File: src/rtl/led_pkg.sv
// Shared definitions for the LED PWM fader: channel count, default
// parameters, the per-channel derived state and the MAX helper.
package led_pkg;

    localparam int N_LED        = 4;
    localparam int DEF_PWM_BITS = 8;
    localparam int DEF_PRESCALE = 25000;

    // Channel state is never stored; it is decoded from duty versus target.
    typedef enum logic [1:0] {
        CH_OFF,
        CH_RISE,
        CH_ON,
        CH_FALL
    } ch_state_e;

    // Full-scale duty value for a PWM counter of the given width.
    function automatic int pwm_max(input int bits);
        return (1 << bits) - 1;
    endfunction

endpackage

File: src/rtl/led_pwm_fader_if.sv
// LED level/drive bundle between BLINK_LED-side logic and the fader.
interface led_pwm_fader_if;
    import led_pkg::*;

    logic [N_LED-1:0] LED_IN;
    logic             ENABLE;
    logic [N_LED-1:0] LED_OUT;
    logic             BUSY;

    modport master (output LED_IN, output ENABLE, input LED_OUT, input BUSY);
    modport slave  (input LED_IN, input ENABLE, output LED_OUT, output BUSY);

endinterface

File: src/rtl/led_pwm_channel.sv
// One fader channel: duty register with saturating ramp toward the
// commanded level, plus the PWM compare that drives the LED pin.
module led_pwm_channel
    import led_pkg::*;
#(
    parameter int PWM_BITS = DEF_PWM_BITS
) (
    input  logic                FAB_CLK,
    input  logic                FAB_RST,
    input  logic                tick,
    input  logic                target_bit,
    input  logic                enable,
    input  logic [PWM_BITS-1:0] pwm_cnt,
    output logic                led_out,
    output logic                busy
);

    localparam logic [PWM_BITS-1:0] MAX = PWM_BITS'(pwm_max(PWM_BITS));

    logic [PWM_BITS-1:0] duty;
    logic [PWM_BITS-1:0] duty_nxt;
    logic [PWM_BITS-1:0] target;
    ch_state_e           state;

    assign target = target_bit ? MAX : '0;

    // Decode the channel state from duty versus target.
    always_comb begin
        state = CH_OFF;
        if (duty < target) begin
            state = CH_RISE;
        end else if (duty > target) begin
            state = CH_FALL;
        end else if (target_bit) begin
            state = CH_ON;
        end
    end

    // Next duty: follow target in bypass, otherwise one step per tick.
    // Target is always 0 or MAX, so stepping toward it can never wrap.
    always_comb begin
        // NOTE: default assigned first so every path drives duty_nxt and no latch is inferred.
        duty_nxt = duty;
        if (!enable) begin
            duty_nxt = target;
        end else if (tick) begin
            case (state)
                CH_RISE: duty_nxt = duty + 1'b1;
                CH_FALL: duty_nxt = duty - 1'b1;
                default: duty_nxt = duty;
            endcase
        end
    end

    assign busy = enable && ((state == CH_RISE) || (state == CH_FALL));

    // Duty register and registered LED drive (PWM compare or bypass level).
    always_ff @(posedge FAB_CLK or posedge FAB_RST) begin
        if (FAB_RST) begin
            duty    <= '0;
            led_out <= 1'b0;
        end else begin
            // NOTE: non-blocking so duty and led_out both sample the pre-edge duty.
            duty    <= duty_nxt;
            led_out <= enable ? (duty > pwm_cnt) : target_bit;
        end
    end

endmodule

File: src/rtl/led_pwm_fader.sv
// Top of the LED PWM fader: input register, ramp prescaler, shared PWM
// counter, four fader channels and the registered BUSY summary.
module led_pwm_fader
    import led_pkg::*;
#(
    parameter int PWM_BITS = DEF_PWM_BITS,
    parameter int PRESCALE = DEF_PRESCALE
) (
    input logic            FAB_CLK,
    input logic            FAB_RST,
    led_pwm_fader_if.slave bus
);

    localparam int                  PRE_W    = $clog2(PRESCALE);
    localparam logic [PRE_W-1:0]    PRE_LAST = PRE_W'(PRESCALE - 1);
    localparam logic [PWM_BITS-1:0] PWM_LAST = PWM_BITS'(pwm_max(PWM_BITS) - 1);

    logic [N_LED-1:0]    led_in_r;
    logic [PRE_W-1:0]    pre_cnt;
    logic [PWM_BITS-1:0] pwm_cnt;
    logic                tick;
    logic [N_LED-1:0]    led_out_w;
    logic [N_LED-1:0]    ch_busy;
    logic                busy_r;

    assign tick = (pre_cnt == PRE_LAST);

    // Register the commanded levels; everything downstream uses led_in_r.
    always_ff @(posedge FAB_CLK or posedge FAB_RST) begin
        if (FAB_RST) begin
            led_in_r <= '0;
        end else begin
            led_in_r <= bus.LED_IN;
        end
    end

    // Ramp prescaler: one tick every PRESCALE cycles, runs in bypass too.
    always_ff @(posedge FAB_CLK or posedge FAB_RST) begin
        if (FAB_RST) begin
            pre_cnt <= '0;
        end else if (tick) begin
            pre_cnt <= '0;
        end else begin
            pre_cnt <= pre_cnt + 1'b1;
        end
    end

    // PWM counter 0..MAX-1 so duty MAX compares high on every cycle.
    always_ff @(posedge FAB_CLK or posedge FAB_RST) begin
        if (FAB_RST) begin
            pwm_cnt <= '0;
        end else if (pwm_cnt == PWM_LAST) begin
            pwm_cnt <= '0;
        end else begin
            pwm_cnt <= pwm_cnt + 1'b1;
        end
    end

    for (genvar i = 0; i < N_LED; i++) begin : g_ch
        led_pwm_channel #(
            .PWM_BITS (PWM_BITS)
        ) u_ch (
            .FAB_CLK    (FAB_CLK),
            .FAB_RST    (FAB_RST),
            .tick       (tick),
            .target_bit (led_in_r[i]),
            .enable     (bus.ENABLE),
            .pwm_cnt    (pwm_cnt),
            .led_out    (led_out_w[i]),
            .busy       (ch_busy[i])
        );
    end

    // BUSY is the registered OR of the channel busy bits.
    always_ff @(posedge FAB_CLK or posedge FAB_RST) begin
        if (FAB_RST) begin
            busy_r <= 1'b0;
        end else begin
            busy_r <= |ch_busy;
        end
    end

    assign bus.LED_OUT = led_out_w;
    assign bus.BUSY    = busy_r;

endmodule

File: src/flat_wrapper.sv
// flat-port wrapper written by rule: the top's interface ports become plain ports
module led_pwm_fader_flat import led_pkg::*;
#(
    parameter int PWM_BITS = DEF_PWM_BITS,
    parameter int PRESCALE = DEF_PRESCALE
)
  (FAB_CLK, FAB_RST, bus_LED_IN, bus_ENABLE, bus_LED_OUT, bus_BUSY);
  led_pwm_fader_if bus_i ();
  input logic FAB_CLK;
  input logic FAB_RST;
  input wire logic [$bits(bus_i.LED_IN)-1:0] bus_LED_IN;
  input wire logic [$bits(bus_i.ENABLE)-1:0] bus_ENABLE;
  output wire logic [$bits(bus_i.LED_OUT)-1:0] bus_LED_OUT;
  output wire logic [$bits(bus_i.BUSY)-1:0] bus_BUSY;
  assign bus_i.LED_IN = bus_LED_IN;
  assign bus_i.ENABLE = bus_ENABLE;
  assign bus_LED_OUT = bus_i.LED_OUT;
  assign bus_BUSY = bus_i.BUSY;
  led_pwm_fader #(.PWM_BITS(PWM_BITS), .PRESCALE(PRESCALE)) u_core (.FAB_CLK(FAB_CLK), .FAB_RST(FAB_RST), .bus(bus_i));
endmodule
File: config.mk
export PLATFORM = asap7
export DESIGN_NAME = led_pwm_fader_flat
export DESIGN_NICKNAME = d
export VERILOG_FILES = /design/src/rtl/led_pkg.sv /design/src/rtl/led_pwm_fader_if.sv /design/src/rtl/led_pwm_channel.sv /design/src/rtl/led_pwm_fader.sv /design/src/flat_wrapper.sv
export SDC_FILE = /design/constraint.sdc
export NUM_CORES = 1
export LEC_CHECK = 0
export ABC_AREA = 1
export BUFFER_PORTS_ARGS = -buffer_cell BUFx2_ASAP7_75t_R
export CAP_MARGIN = 30
export CORE_ASPECT_RATIO = 1.75
export CORE_MARGIN = 0.75
export CORE_UTILIZATION = 50
export CORNER = TC
export CTS_CLUSTER_SIZE = 8
export DETAILED_ROUTE_END_ITERATION = 7
export PLACE_DENSITY = 0.78
export SLEW_MARGIN = 20
export SYNTH_ARGS = -nofsm -noshare
export SYNTH_HDL_FRONTEND = slang
export SYNTH_HIERARCHICAL = 1
export SYNTH_MINIMUM_KEEP_SIZE = 0
export SYNTH_SLANG_ARGS = --single-unit
File: constraint.sdc
# times in ps, capacitances in fF
create_clock -name FAB_CLK -period 340 [get_ports FAB_CLK]
set_input_delay 68 -clock FAB_CLK [delete_from_list [all_inputs] [get_ports FAB_CLK]]
set_output_delay 68 -clock FAB_CLK [all_outputs]
set_load 2 [all_outputs]
Word-level counts from Yosys, hierarchy flattened:

Cells that the tools add are included.

* add/subtract/negate cells: 10
* order comparisons: 12
* equal/unequal tests: 15
* muxes and demuxes: 34
* reductions and logical operators: 13

Operators with widths (number)
* $mux 8: 13
* $gt 8x8->1: 8
* $pmux 8 s2: 4
* $add 8x1->8 const B: 5
* $lt 8x8->1: 4
* $sub 8x1->8 const B: 4
* $mux 2: 12
* $add 15x1->15 const B: 1
* $eq 15x15->1 const B: 1
* $mux 15: 1
* $ne 3x1->1 const B: 4
* $eq 2x1->1 const B: 4
* $eq 2x2->1 const B: 4
* $eq 8x8->1 const B: 1
* $reduce_and 2->1: 4
* $logic_and 1x1->1: 4
* $logic_or 1x1->1: 4
* $mux 1: 4
* $reduce_or 4->1: 1
* $ne 2x1->1 const B: 1

* register bits after elaboration: 64
* output and inout port bits: 5
* logic and storage cells: 96

Depth between registers and ports, before layout:

Gate-level depths: netlist (run 1).

* depth in word-level cells: 8
* gate-level depth with buffers: 11
* mapped depth without buffers: 10

Modules after synthesis:

Netlist (run 1), hierarchy kept.

By module, submodules not included
* led_pwm_channel: times used 4, cells an instance 113, area an instance 14.463 sq um
* led_pwm_fader: times used 1, cells an instance 163, area an instance 24.392 sq um

Worst setup path before layout (run 1):

No wires, ideal clock.

* path kind: register -> register
* start point: reg u_core.g_ch[0].u_ch.duty[6]
* end point: reg u_core.g_ch[0].u_ch.duty[7]
* library setup time: 27.5 ps
* arrival time: 304.8 ps
* required time: 312.5 ps
* path slack: 7.7 ps
* stages on the path, launching flop included: 11
* buffers on the path: 0
* cells stage by stage: DFFASRHQNx1 > AND2x2 > NAND2x1 > OAI21x1 > AOI21x1 > XOR2x2 > NOR2x2 > NAND2x1 > OAI21x1 > XOR2x2 > OAI21x1

* longest elaborated chain between the ends: 7
* elaborated cells on any way between the ends: 13

Ends and longest elaborated chain
* from (decl): RTL line led_pwm_channel.sv:20 `logic [PWM_BITS-1:0] duty;`
* from (signal assigned): RTL line led_pwm_channel.sv:64 `duty <= duty_nxt;`
* $gt 8x8->1: RTL line led_pwm_channel.sv:32 `end else if (duty > target) begin`
* $mux 2: RTL line led_pwm_channel.sv:32
* $mux 2: RTL line led_pwm_channel.sv:30 `if (duty < target) begin`
* $eq 2x2->1 / $eq 2x1->1 (equally long branches): RTL line led_pwm_channel.sv:47 `case (state)`
* $pmux 8 s2: RTL line led_pwm_channel.sv:47
* $mux 8: RTL line led_pwm_channel.sv:46 `end else if (tick) begin`
* $mux 8: RTL line led_pwm_channel.sv:44 `if (!enable) begin`

Several ways; a longest one is shown, not always the timed one. The select of a mux whose other input is x is not followed.
A chain may end at the register's enable or synchronous reset.

Worst setup path after layout (run 1):

* start point: reg u_core.g_ch[0].u_ch.duty[2]
* end point: reg u_core.g_ch[0].u_ch.duty[7]

Same word-level chain as after synthesis.

==> impl_metrics.py, run 1 <==
metrics = {
    "clock_tree": {
        "insertion_delay_ps": 65,
        "h-tree-depth": 3,
        "cts.repair.resized": 0,
        "cts_buffers": 9,
        "clkSinkCount": 64,
        "tritoncts": "done",
        "cts-root-buf": "BUFx4",
        "clk_path_buf_depth": 2,
        "clk_pin_slew_worst_paths_ps": 25,
    },
    "worst_setup_path": {
        "max_stage_delay_ps": 78,
        "rr_endpoint": "u_core/g_ch[0].u_ch/duty[7]$_DFFE_PP0P_",
        "cp_max_fo": 8,
        "rr_worst_depth": 9,
        "r2r_start": "u_core/g_ch[0].u_ch/duty[2]$_DFFE_PP0P_",
        "critical_path.startpoint_type": "flop",
        "worst_setup_path_end_kind": "flop",
        "critPathSlowestCell": "DFFASRHQNx1",
        "worstSetupPathType": "flop to flop",
        "worstPathArrival_ps": 377,
        "rrSetupSlack_ps": 7,
        "path_cells": "AND2x2 -> AND3x1 -> AOI21x1 -> XOR2x2 -> NOR2x2 -> NAND2x1 -> OAI21x1 -> XOR2x2 -> OAI21x1",
        "required_ps": 384,
    },
    "placement": {
        "io_buffers": 11,
        "pre_cts_ws_ps": -0.131,
        "gp_congestion": 0.564,
        "dp.cells": 858,
        "dp_hpwl_um": 1230,
    },
    "finish": {
        "final_cells": 895,
        "syn_to_final_growth_pct": 17.3,
        "seqCellArea_um2": 24.3,
        "num_antenna_cells": 0,
        "multiInputGateArea_um2": 51.1,
        "fin_nets": 773,
        "fillers": 844,
        "drive_gt1_share_pct": 34.6,
    },
    "yosys": {
        "synth_top_area_share_pct": 29.5,
        "ys_warn_count": 37,
        "synthTopCellsByArea": "DFFASRHQNx1 (29%), XOR2x2 (12%), NOR2x1 (6.6%)",
        "ys_seq_area_share_pct": 29.5,
        "yosys.cell_types.count": 32,
        "postSynthAreaPerCell_um2": 0.134,
        "synth_area_um2": 82.2,
        "synth_cells": 615,
        "synth_top_cell_by_area": "DFFASRHQNx1",
        "synth_seq_cells": 64,
    },
    "timing": {
        "period_needed_ps": 333,
        "finalCritPeriodShare_pct": 98.0,
        "hold_ws_ps": 12.2,
        "skew_ps": 5.22,
        "setup_viol": 0,
        "fmax_ghz": 3.00,
        "hold_violations": 0,
        "worst_pin_slew_ps": 99.0,
        "worst_slack_ps": 6.96,
        "maxSlewHeadroom_pct": 69.1,
        "slew_violations": 0,
    },
    "floorplan": {
        "start_util_pct": 50.8,
        "die_area_um2": 207,
        "rows": 62,
        "io_pins": 12,
        "die_w_um": 11.2,
        "core_um2": 162,
        "die_y_um": 18.5,
    },
    "grt": {
        "grt_max_degree": 26,
        "grt_pass1_vias": 5400,
        "grt_pass1_wl_um": 2490,
        "overflow": 0,
        "grt_usage_pct": 9.31,
    },
    "routing": {
        "wl_per_cell_um": 1.67,
        "ant_nets": 0,
        "first_pass_iters": 4,
        "num_vias": 5514,
        "first_iter_violations": 116,
        "vias_per_cell": 6.16,
        "routed_wl_um": 1490,
        "drc": 0,
    },
    "power_and_ir_drop": {
        "cellPowerDensity_nw_per_um2": 6140,
        "cellLeakagePower_nw": 68.6,
        "peakVddDrop_mv": 2.54,
    },
    "worst_hold_path": {
        "hold_path_class": "input port to async pin",
    },
    "flow_run": {
        "drv_cap": 0,
    },
    "run_status": {
        "status": "finished, final reports clean",
    },
}
## how the worst max path moves through the flow
stage,from,to,slack (ps),cells after the start
2_1_floorplan,u_core/g_ch[0].u_ch/duty[6]$_DFFE_PP0P_,u_core/g_ch[0].u_ch/duty[7]$_DFFE_PP0P_,8,10
3_3_place_gp,u_core/g_ch[1].u_ch/duty[2]$_DFFE_PP0P_,u_core/g_ch[1].u_ch/duty[7]$_DFFE_PP0P_,4,9
3_5_place_dp,u_core/g_ch[0].u_ch/duty[6]$_DFFE_PP0P_,u_core/g_ch[0].u_ch/duty[7]$_DFFE_PP0P_,-0.1,10
4_1_cts,u_core/g_ch[1].u_ch/duty[2]$_DFFE_PP0P_,u_core/g_ch[1].u_ch/duty[7]$_DFFE_PP0P_,0.8,9
5_1_grt,u_core/g_ch[0].u_ch/duty[2]$_DFFE_PP0P_,u_core/g_ch[0].u_ch/duty[7]$_DFFE_PP0P_,-2,9
6_report,u_core/g_ch[0].u_ch/duty[2]$_DFFE_PP0P_,u_core/g_ch[0].u_ch/duty[7]$_DFFE_PP0P_,7,9
## metal layers
metal | GRT usage (%) | wire, µm | vias up
M7 | 0 | 0 | -
M3 | 23.4 | 938 | 178
M6 | 0 | 0 | 0
M5 | 2.14 | 23 | 0
M2 | 17.3 | 464 | 3111
M1 | - | - | 2200
M4 | 1.36 | 67 | 25
## flip-flops by register name (all words and copies together), names as in the netlist
register / count
u_core/bus.BUSY: 1
u_core/g_ch.u_ch/duty: 32
u_core/led_in_r: 4
u_core/pre_cnt: 15
u_core/g_ch.u_ch/led_out: 4
u_core/pwm_cnt: 8
## power by group
group	internal, mW	total [mW]	switching [mW]
Clock	0.0681	0.159	0.0909
Combinational	0.121	0.242	0.120
Sequential	0.176	0.191	0.0153
## Yosys cell counts (all sizes together)
cell type,number
OA22,4
AO21,35
AND3,9
OR2,4
XOR2,62
OA21,5
NAND2,53
NAND3,13
AO221,8
OAI21,40
INV,106
OA221,4
OAI22,12
NOR3,6
NOR2,89
AND2,28
AO22,12
AOI21,33
DFFASRHQN,64
BUF,14
TIEHI,5
OR4,5
MAJ,4
## what timing repair did
| item | 4_1_cts | 5_1_grt |
|---|---|---|
| hold buffers | 0 | 4 |
| setup buffers | 0 | 17 |
| hold endpoints to repair | 0 | 4 |
| setup endpoints to repair | 0 | 9 |
## layout by cell type, fill, tap and decap left out
cell and count:
OAI22x1 12, OR2x2 4, BUFx2 15, MAJx2 4
INVx2 5, OA22x2 4, OA21x2 5, NAND2x2 6
XOR2x1 1, NOR2x2 27, AOI21x1 33, NOR3x1 6
INVx3 3, NAND3x1 7, OAI21x1 40, DFFASRHQNx1 64
AO221x1 8, AND2x2 23, AO21x1 35, OA221x2 4
AO22x1 12, TIEHIx1 64, INVx6 1, OR4x1 5
NAND2x1 47, NAND3x2 6, INVx4 3, XOR2x2 61
BUFx4 9, AND2x4 5, BUFx10 1, INVx5 1
BUFx3 78, AND3x1 9, BUFx6f 2, INVx1 99
NOR2x1 62
## final cells by class
cell class,count,area share [%]
clock buffer,10,1.16
clock inverter,6,0.529
inverter,106,4.99
multi-input combinational,426,53.0
sequential,64,25.1
tap,124,3.75
tie,64,2.90
timing repair buffer,95,8.51
## critical path, delay by kind of cell, from the launching register on
kind	cells	cell delay [ps]
AOI/OAI and AO/OA	3	57
DFF	1	78
and+or+nand+nor	4	97
xor gates and xnor gates	2	79
## through the flow
| stage | area (µm²) | power [mW] | util [%] | TNS, ps |
|---|---|---|---|---|
| after floorplan | 84.8 | 0.391 | - | 0 |
| after global placement | 93.0 | 0.424 | 57.5 | 0 |
| after detailed placement | 93.0 | 0.427 | 57.5 | -0.131 |
| after CTS | 94.6 | 0.585 | 58.5 | 0 |
| after global routing | 96.5 | 0.614 | 59.6 | -2.21 |
| final | 96.5 | 0.592 | 59.6 | 0 |
## logic make-up after synthesis
| group | synth area share, % |
|---|---|
| compound gates | 22.0 |
| xor+xnor | 12.1 |
| fa+ha+maj | 0.638 |
| buf+inv | 8.05 |
| flops | 29.5 |
| other cells | 0.266 |
| simple gates | 27.4 |
Note: power is estimated with default switching activity, not from simulation.
==> run 2, diff against run 1 <==
--- a/config.mk
+++ b/config.mk
@@ -5,7 +5,6 @@
 export SDC_FILE = /design/constraint.sdc
 export NUM_CORES = 1
 export LEC_CHECK = 0
-export ABC_AREA = 1
 export BUFFER_PORTS_ARGS = -buffer_cell BUFx2_ASAP7_75t_R
 export CAP_MARGIN = 30
 export CORE_ASPECT_RATIO = 1.75
==> impl_metrics.py, run 2 <==
metrics = {
    "run_status": {
        "status": "complete, but fails checks",
        "violations": "setup timing",
    },
    "floorplan": {
        "die_w_um": 11.1,
        "io_pins": 12,
        "die_y_um": 18.3,
        "rows": 62,
        "die_area_um2": 204,
        "core_um2": 160,
        "start_util_pct": 50.6,
    },
    "yosys": {
        "ys_warn_count": 37,
        "synthTopCellsByArea": "DFFASRHQNx1 (30%), XNOR2x2 (7.7%), AND2x2 (4.8%)",
        "yosysMostFrequentCell": "DFFASRHQNx1",
        "yosys.cell_types.count": 39,
        "synth_comb_area_leader": "compound AO/OA/AOI/OAI gates",
        "synth_xor_area_share_pct": 8.52,
        "synth-main-ff-cell": "DFFASRHQNx1",
        "async_flop_share_pct": 100,
        "synth_area_um2": 80.9,
        "synth_fa_ha_area_share_pct": 0.649,
        "synth_seq_cells": 64,
        "yosys.area_share.simple_pct": 25.6,
        "ys_seq_area_share_pct": 30.0,
        "synth_top_cell_by_area": "DFFASRHQNx1",
        "synth_top_area_share_pct": 30.0,
        "synth-compound-area-share_pct": 27.4,
        "postSynthAreaPerCell_um2": 0.137,
        "synth_cells": 589,
        "synth_common_cells": "DFFASRHQNx1 (64), INVx1 (46), AND2x2 (44)",
    },
    "worst_setup_path": {
        "max_stage_delay_ps": 72,
        "worst_setup_path_end_kind": "flop",
        "setup.worst_path.start": "u_core/pre_cnt[2]$_DFF_PP0_",
        "crit_buf_inv": 1,
        "crit_end": "u_core/g_ch[3].u_ch/duty[4]$_DFFE_PP0P_",
        "path_delay_family": "simple AND/OR/NAND/NOR gates",
        "r2r_start": "u_core/pre_cnt[2]$_DFF_PP0_",
        "rrSetupSlack_ps": -3,
        "rr_endpoint": "u_core/g_ch[3].u_ch/duty[4]$_DFFE_PP0P_",
        "critical_path.startpoint_type": "flop",
        "path_cells": "OR3x1 -> OR4x1 -> OR5x2 -> INVx3 -> AND3x2 -> OA211x2 -> AO221x1",
        "critPathSlowestCell": "OR5x2",
        "worstSetupPathType": "flop to flop",
        "cp.depth": 7,
        "required_ps": 383,
        "worstPathArrival_ps": 386,
        "cp_max_fo": 6,
        "rr_worst_depth": 7,
    },
    "routing": {
        "ant_nets": 0,
        "first_pass_iters": 6,
        "drc": 0,
        "vias_per_cell": 7.65,
        "routed_wl_um": 1700,
        "first_iter_violations": 124,
        "num_vias": 6189,
        "wl_per_cell_um": 2.10,
    },
    "flow_run": {
        "drv_cap": 0,
    },
    "placement": {
        "pre_cts_ws_ps": -3.23,
        "io_buffers": 11,
        "gp_congestion": 0.576,
        "dp_hpwl_um": 1300,
    },
    "grt": {
        "grt_max_degree": 17,
        "grt_pass1_vias": 5748,
        "grt_pass1_wl_um": 2730,
        "grt_usage_pct": 10.2,
        "overflow": 0,
    },
    "worst_hold_path": {
        "hold_path_class": "input port to flop",
    },
    "timing": {
        "finalCritPeriodShare_pct": 101,
        "fmax_ghz": 2.91,
        "hold_violations": 0,
        "maxSlewHeadroom_pct": 58.4,
        "grt_setup_unrepaired": "true",
        "skew_ps": 4.09,
        "slew_violations": 0,
        "setup_viol": 9,
        "worst_pin_slew_ps": 133,
        "period_needed_ps": 343,
        "worst_slack_ps": -3.17,
    },
    "finish": {
        "num_antenna_cells": 0,
        "postLayoutCoreUtil_pct": 56.8,
        "fin_nets": 688,
        "drive_gt1_share_pct": 38.5,
        "largest_reg_flops": 32,
        "syn_to_final_growth_pct": 12.4,
        "fillers": 784,
        "most-common-layout-cells": "DFFASRHQNx1 (64), TIEHIx1 (64), BUFx3 (56), INVx1 (45), AND2x2 (44)",
        "reg_top3": "u_core/g_ch.u_ch/duty: 32 flops, u_core/pre_cnt: 15 flops, u_core/pwm_cnt: 8 flops",
        "largest-register": "u_core/g_ch.u_ch/duty",
    },
    "clock_tree": {
        "clk_pin_slew_worst_paths_ps": 21,
        "tritoncts": "done",
        "insertion_delay_ps": 62,
        "cts_buffers": 9,
        "clkSinkCount": 64,
        "cts-root-buf": "BUFx4",
        "clk_path_buf_depth": 2,
        "h-tree-depth": 3,
    },
    "power_and_ir_drop": {
        "cellLeakagePower_nw": 64.0,
        "cellPowerDensity_nw_per_um2": 6220,
        "peakVddDrop_mv": 2.07,
    },
}
==> run 2: changes by cell type in the layout (fill, tap and decap cells not counted), moves of 27 or more <==
cell,before,now
INVx1,99,45
NAND2x1,47,13
NOR2x1,62,20
NOR2x2,27,0
OR4x1,5,35
XNOR2x2,0,39
XOR2x2,61,4
==> run 2: stage by stage <==
step / hold slack [ps] / power [mW] / TNS, ps / instance area [µm²] / std cells
floorplan: 56.0 / 0.381 / -267 / 83.6 / 648
global placement: 69.0 / 0.401 / 0 / 88.1 / 784
detailed placement: 69.0 / 0.405 / -14.0 / 88.1 / 784
CTS: 2.83 / 0.563 / 0 / 90.1 / 803
global route: 0.0458 / 0.583 / -218 / 90.9 / 809
finish: 5.46 / 0.566 / -9.09 / 90.9 / 809
==> run 2: metal layers <==
| metal | vias to the layer above | wire length, µm | track usage [%] |
|---|---|---|---|
| M7 | - | 0 | 0 |
| M6 | 0 | 0 | 0 |
| M1 | 2287 | - | - |
| M2 | 3483 | 499 | 19.0 |
| M5 | 0 | 45 | 2.73 |
| M4 | 46 | 120 | 1.43 |
| M3 | 373 | 1030 | 25.3 |
==> run 2: cell families after synthesis <==
group,Yosys count
other,5
and+or+nand+nor,211
xor gates and xnor gates,43
AOI/OAI and AO/OA,168
buffers and inverters,94
adders and majority gates,4
DFF,64
==> run 2: timing repair <==
item                                    in CTS  in global routing
resized for setup                            1                  5
hold buffers                                 0                  2
pin swaps                                    2                 10
endpoints found under the setup margin      13                 24
setup buffers                                3                  4
endpoints found under the hold margin        0                  2
cloned                                       1                  0
==> run 2: cell type report <==
cell class | instances | area (µm²) | area share, %
Multi-Input combinational cell | 426 | 50.6 | 55.6
Sequential cell | 64 | 24.3 | 26.7
Timing Repair Buffer | 69 | 5.85 | 6.43
Tap cell | 124 | 3.62 | 3.98
Tie cell | 64 | 2.80 | 3.08
Inverter | 46 | 2.07 | 2.28
Clock buffer | 13 | 1.52 | 1.67
Clock inverter | 2 | 0.160 | 0.176
Timing Repair inverter | 1 | 0.0729 | 0.0802
==> run 2: how the worst min path moves through the flow <==
stage,from,endpoint,depth (start not counted)
finish,bus_LED_IN[0],u_core/led_in_r[0]$_DFF_PP0_,1
global route,bus_LED_IN[2],u_core/led_in_r[2]$_DFF_PP0_,1
CTS,bus_LED_IN[1],u_core/led_in_r[1]$_DFF_PP0_,1
detailed placement,u_core/pre_cnt[0]$_DFF_PP0_,u_core/pre_cnt[0]$_DFF_PP0_,1
global placement,u_core/pre_cnt[0]$_DFF_PP0_,u_core/pre_cnt[0]$_DFF_PP0_,1
floorplan,u_core/pre_cnt[0]$_DFF_PP0_,u_core/pre_cnt[0]$_DFF_PP0_,0
==> run 2: power breakdown <==
group / switching (mW) / internal, mW
Sequential: 0.0138 / 0.178
Clock: 0.0791 / 0.0821
Combinational: 0.110 / 0.103
Total: 0.202 / 0.363
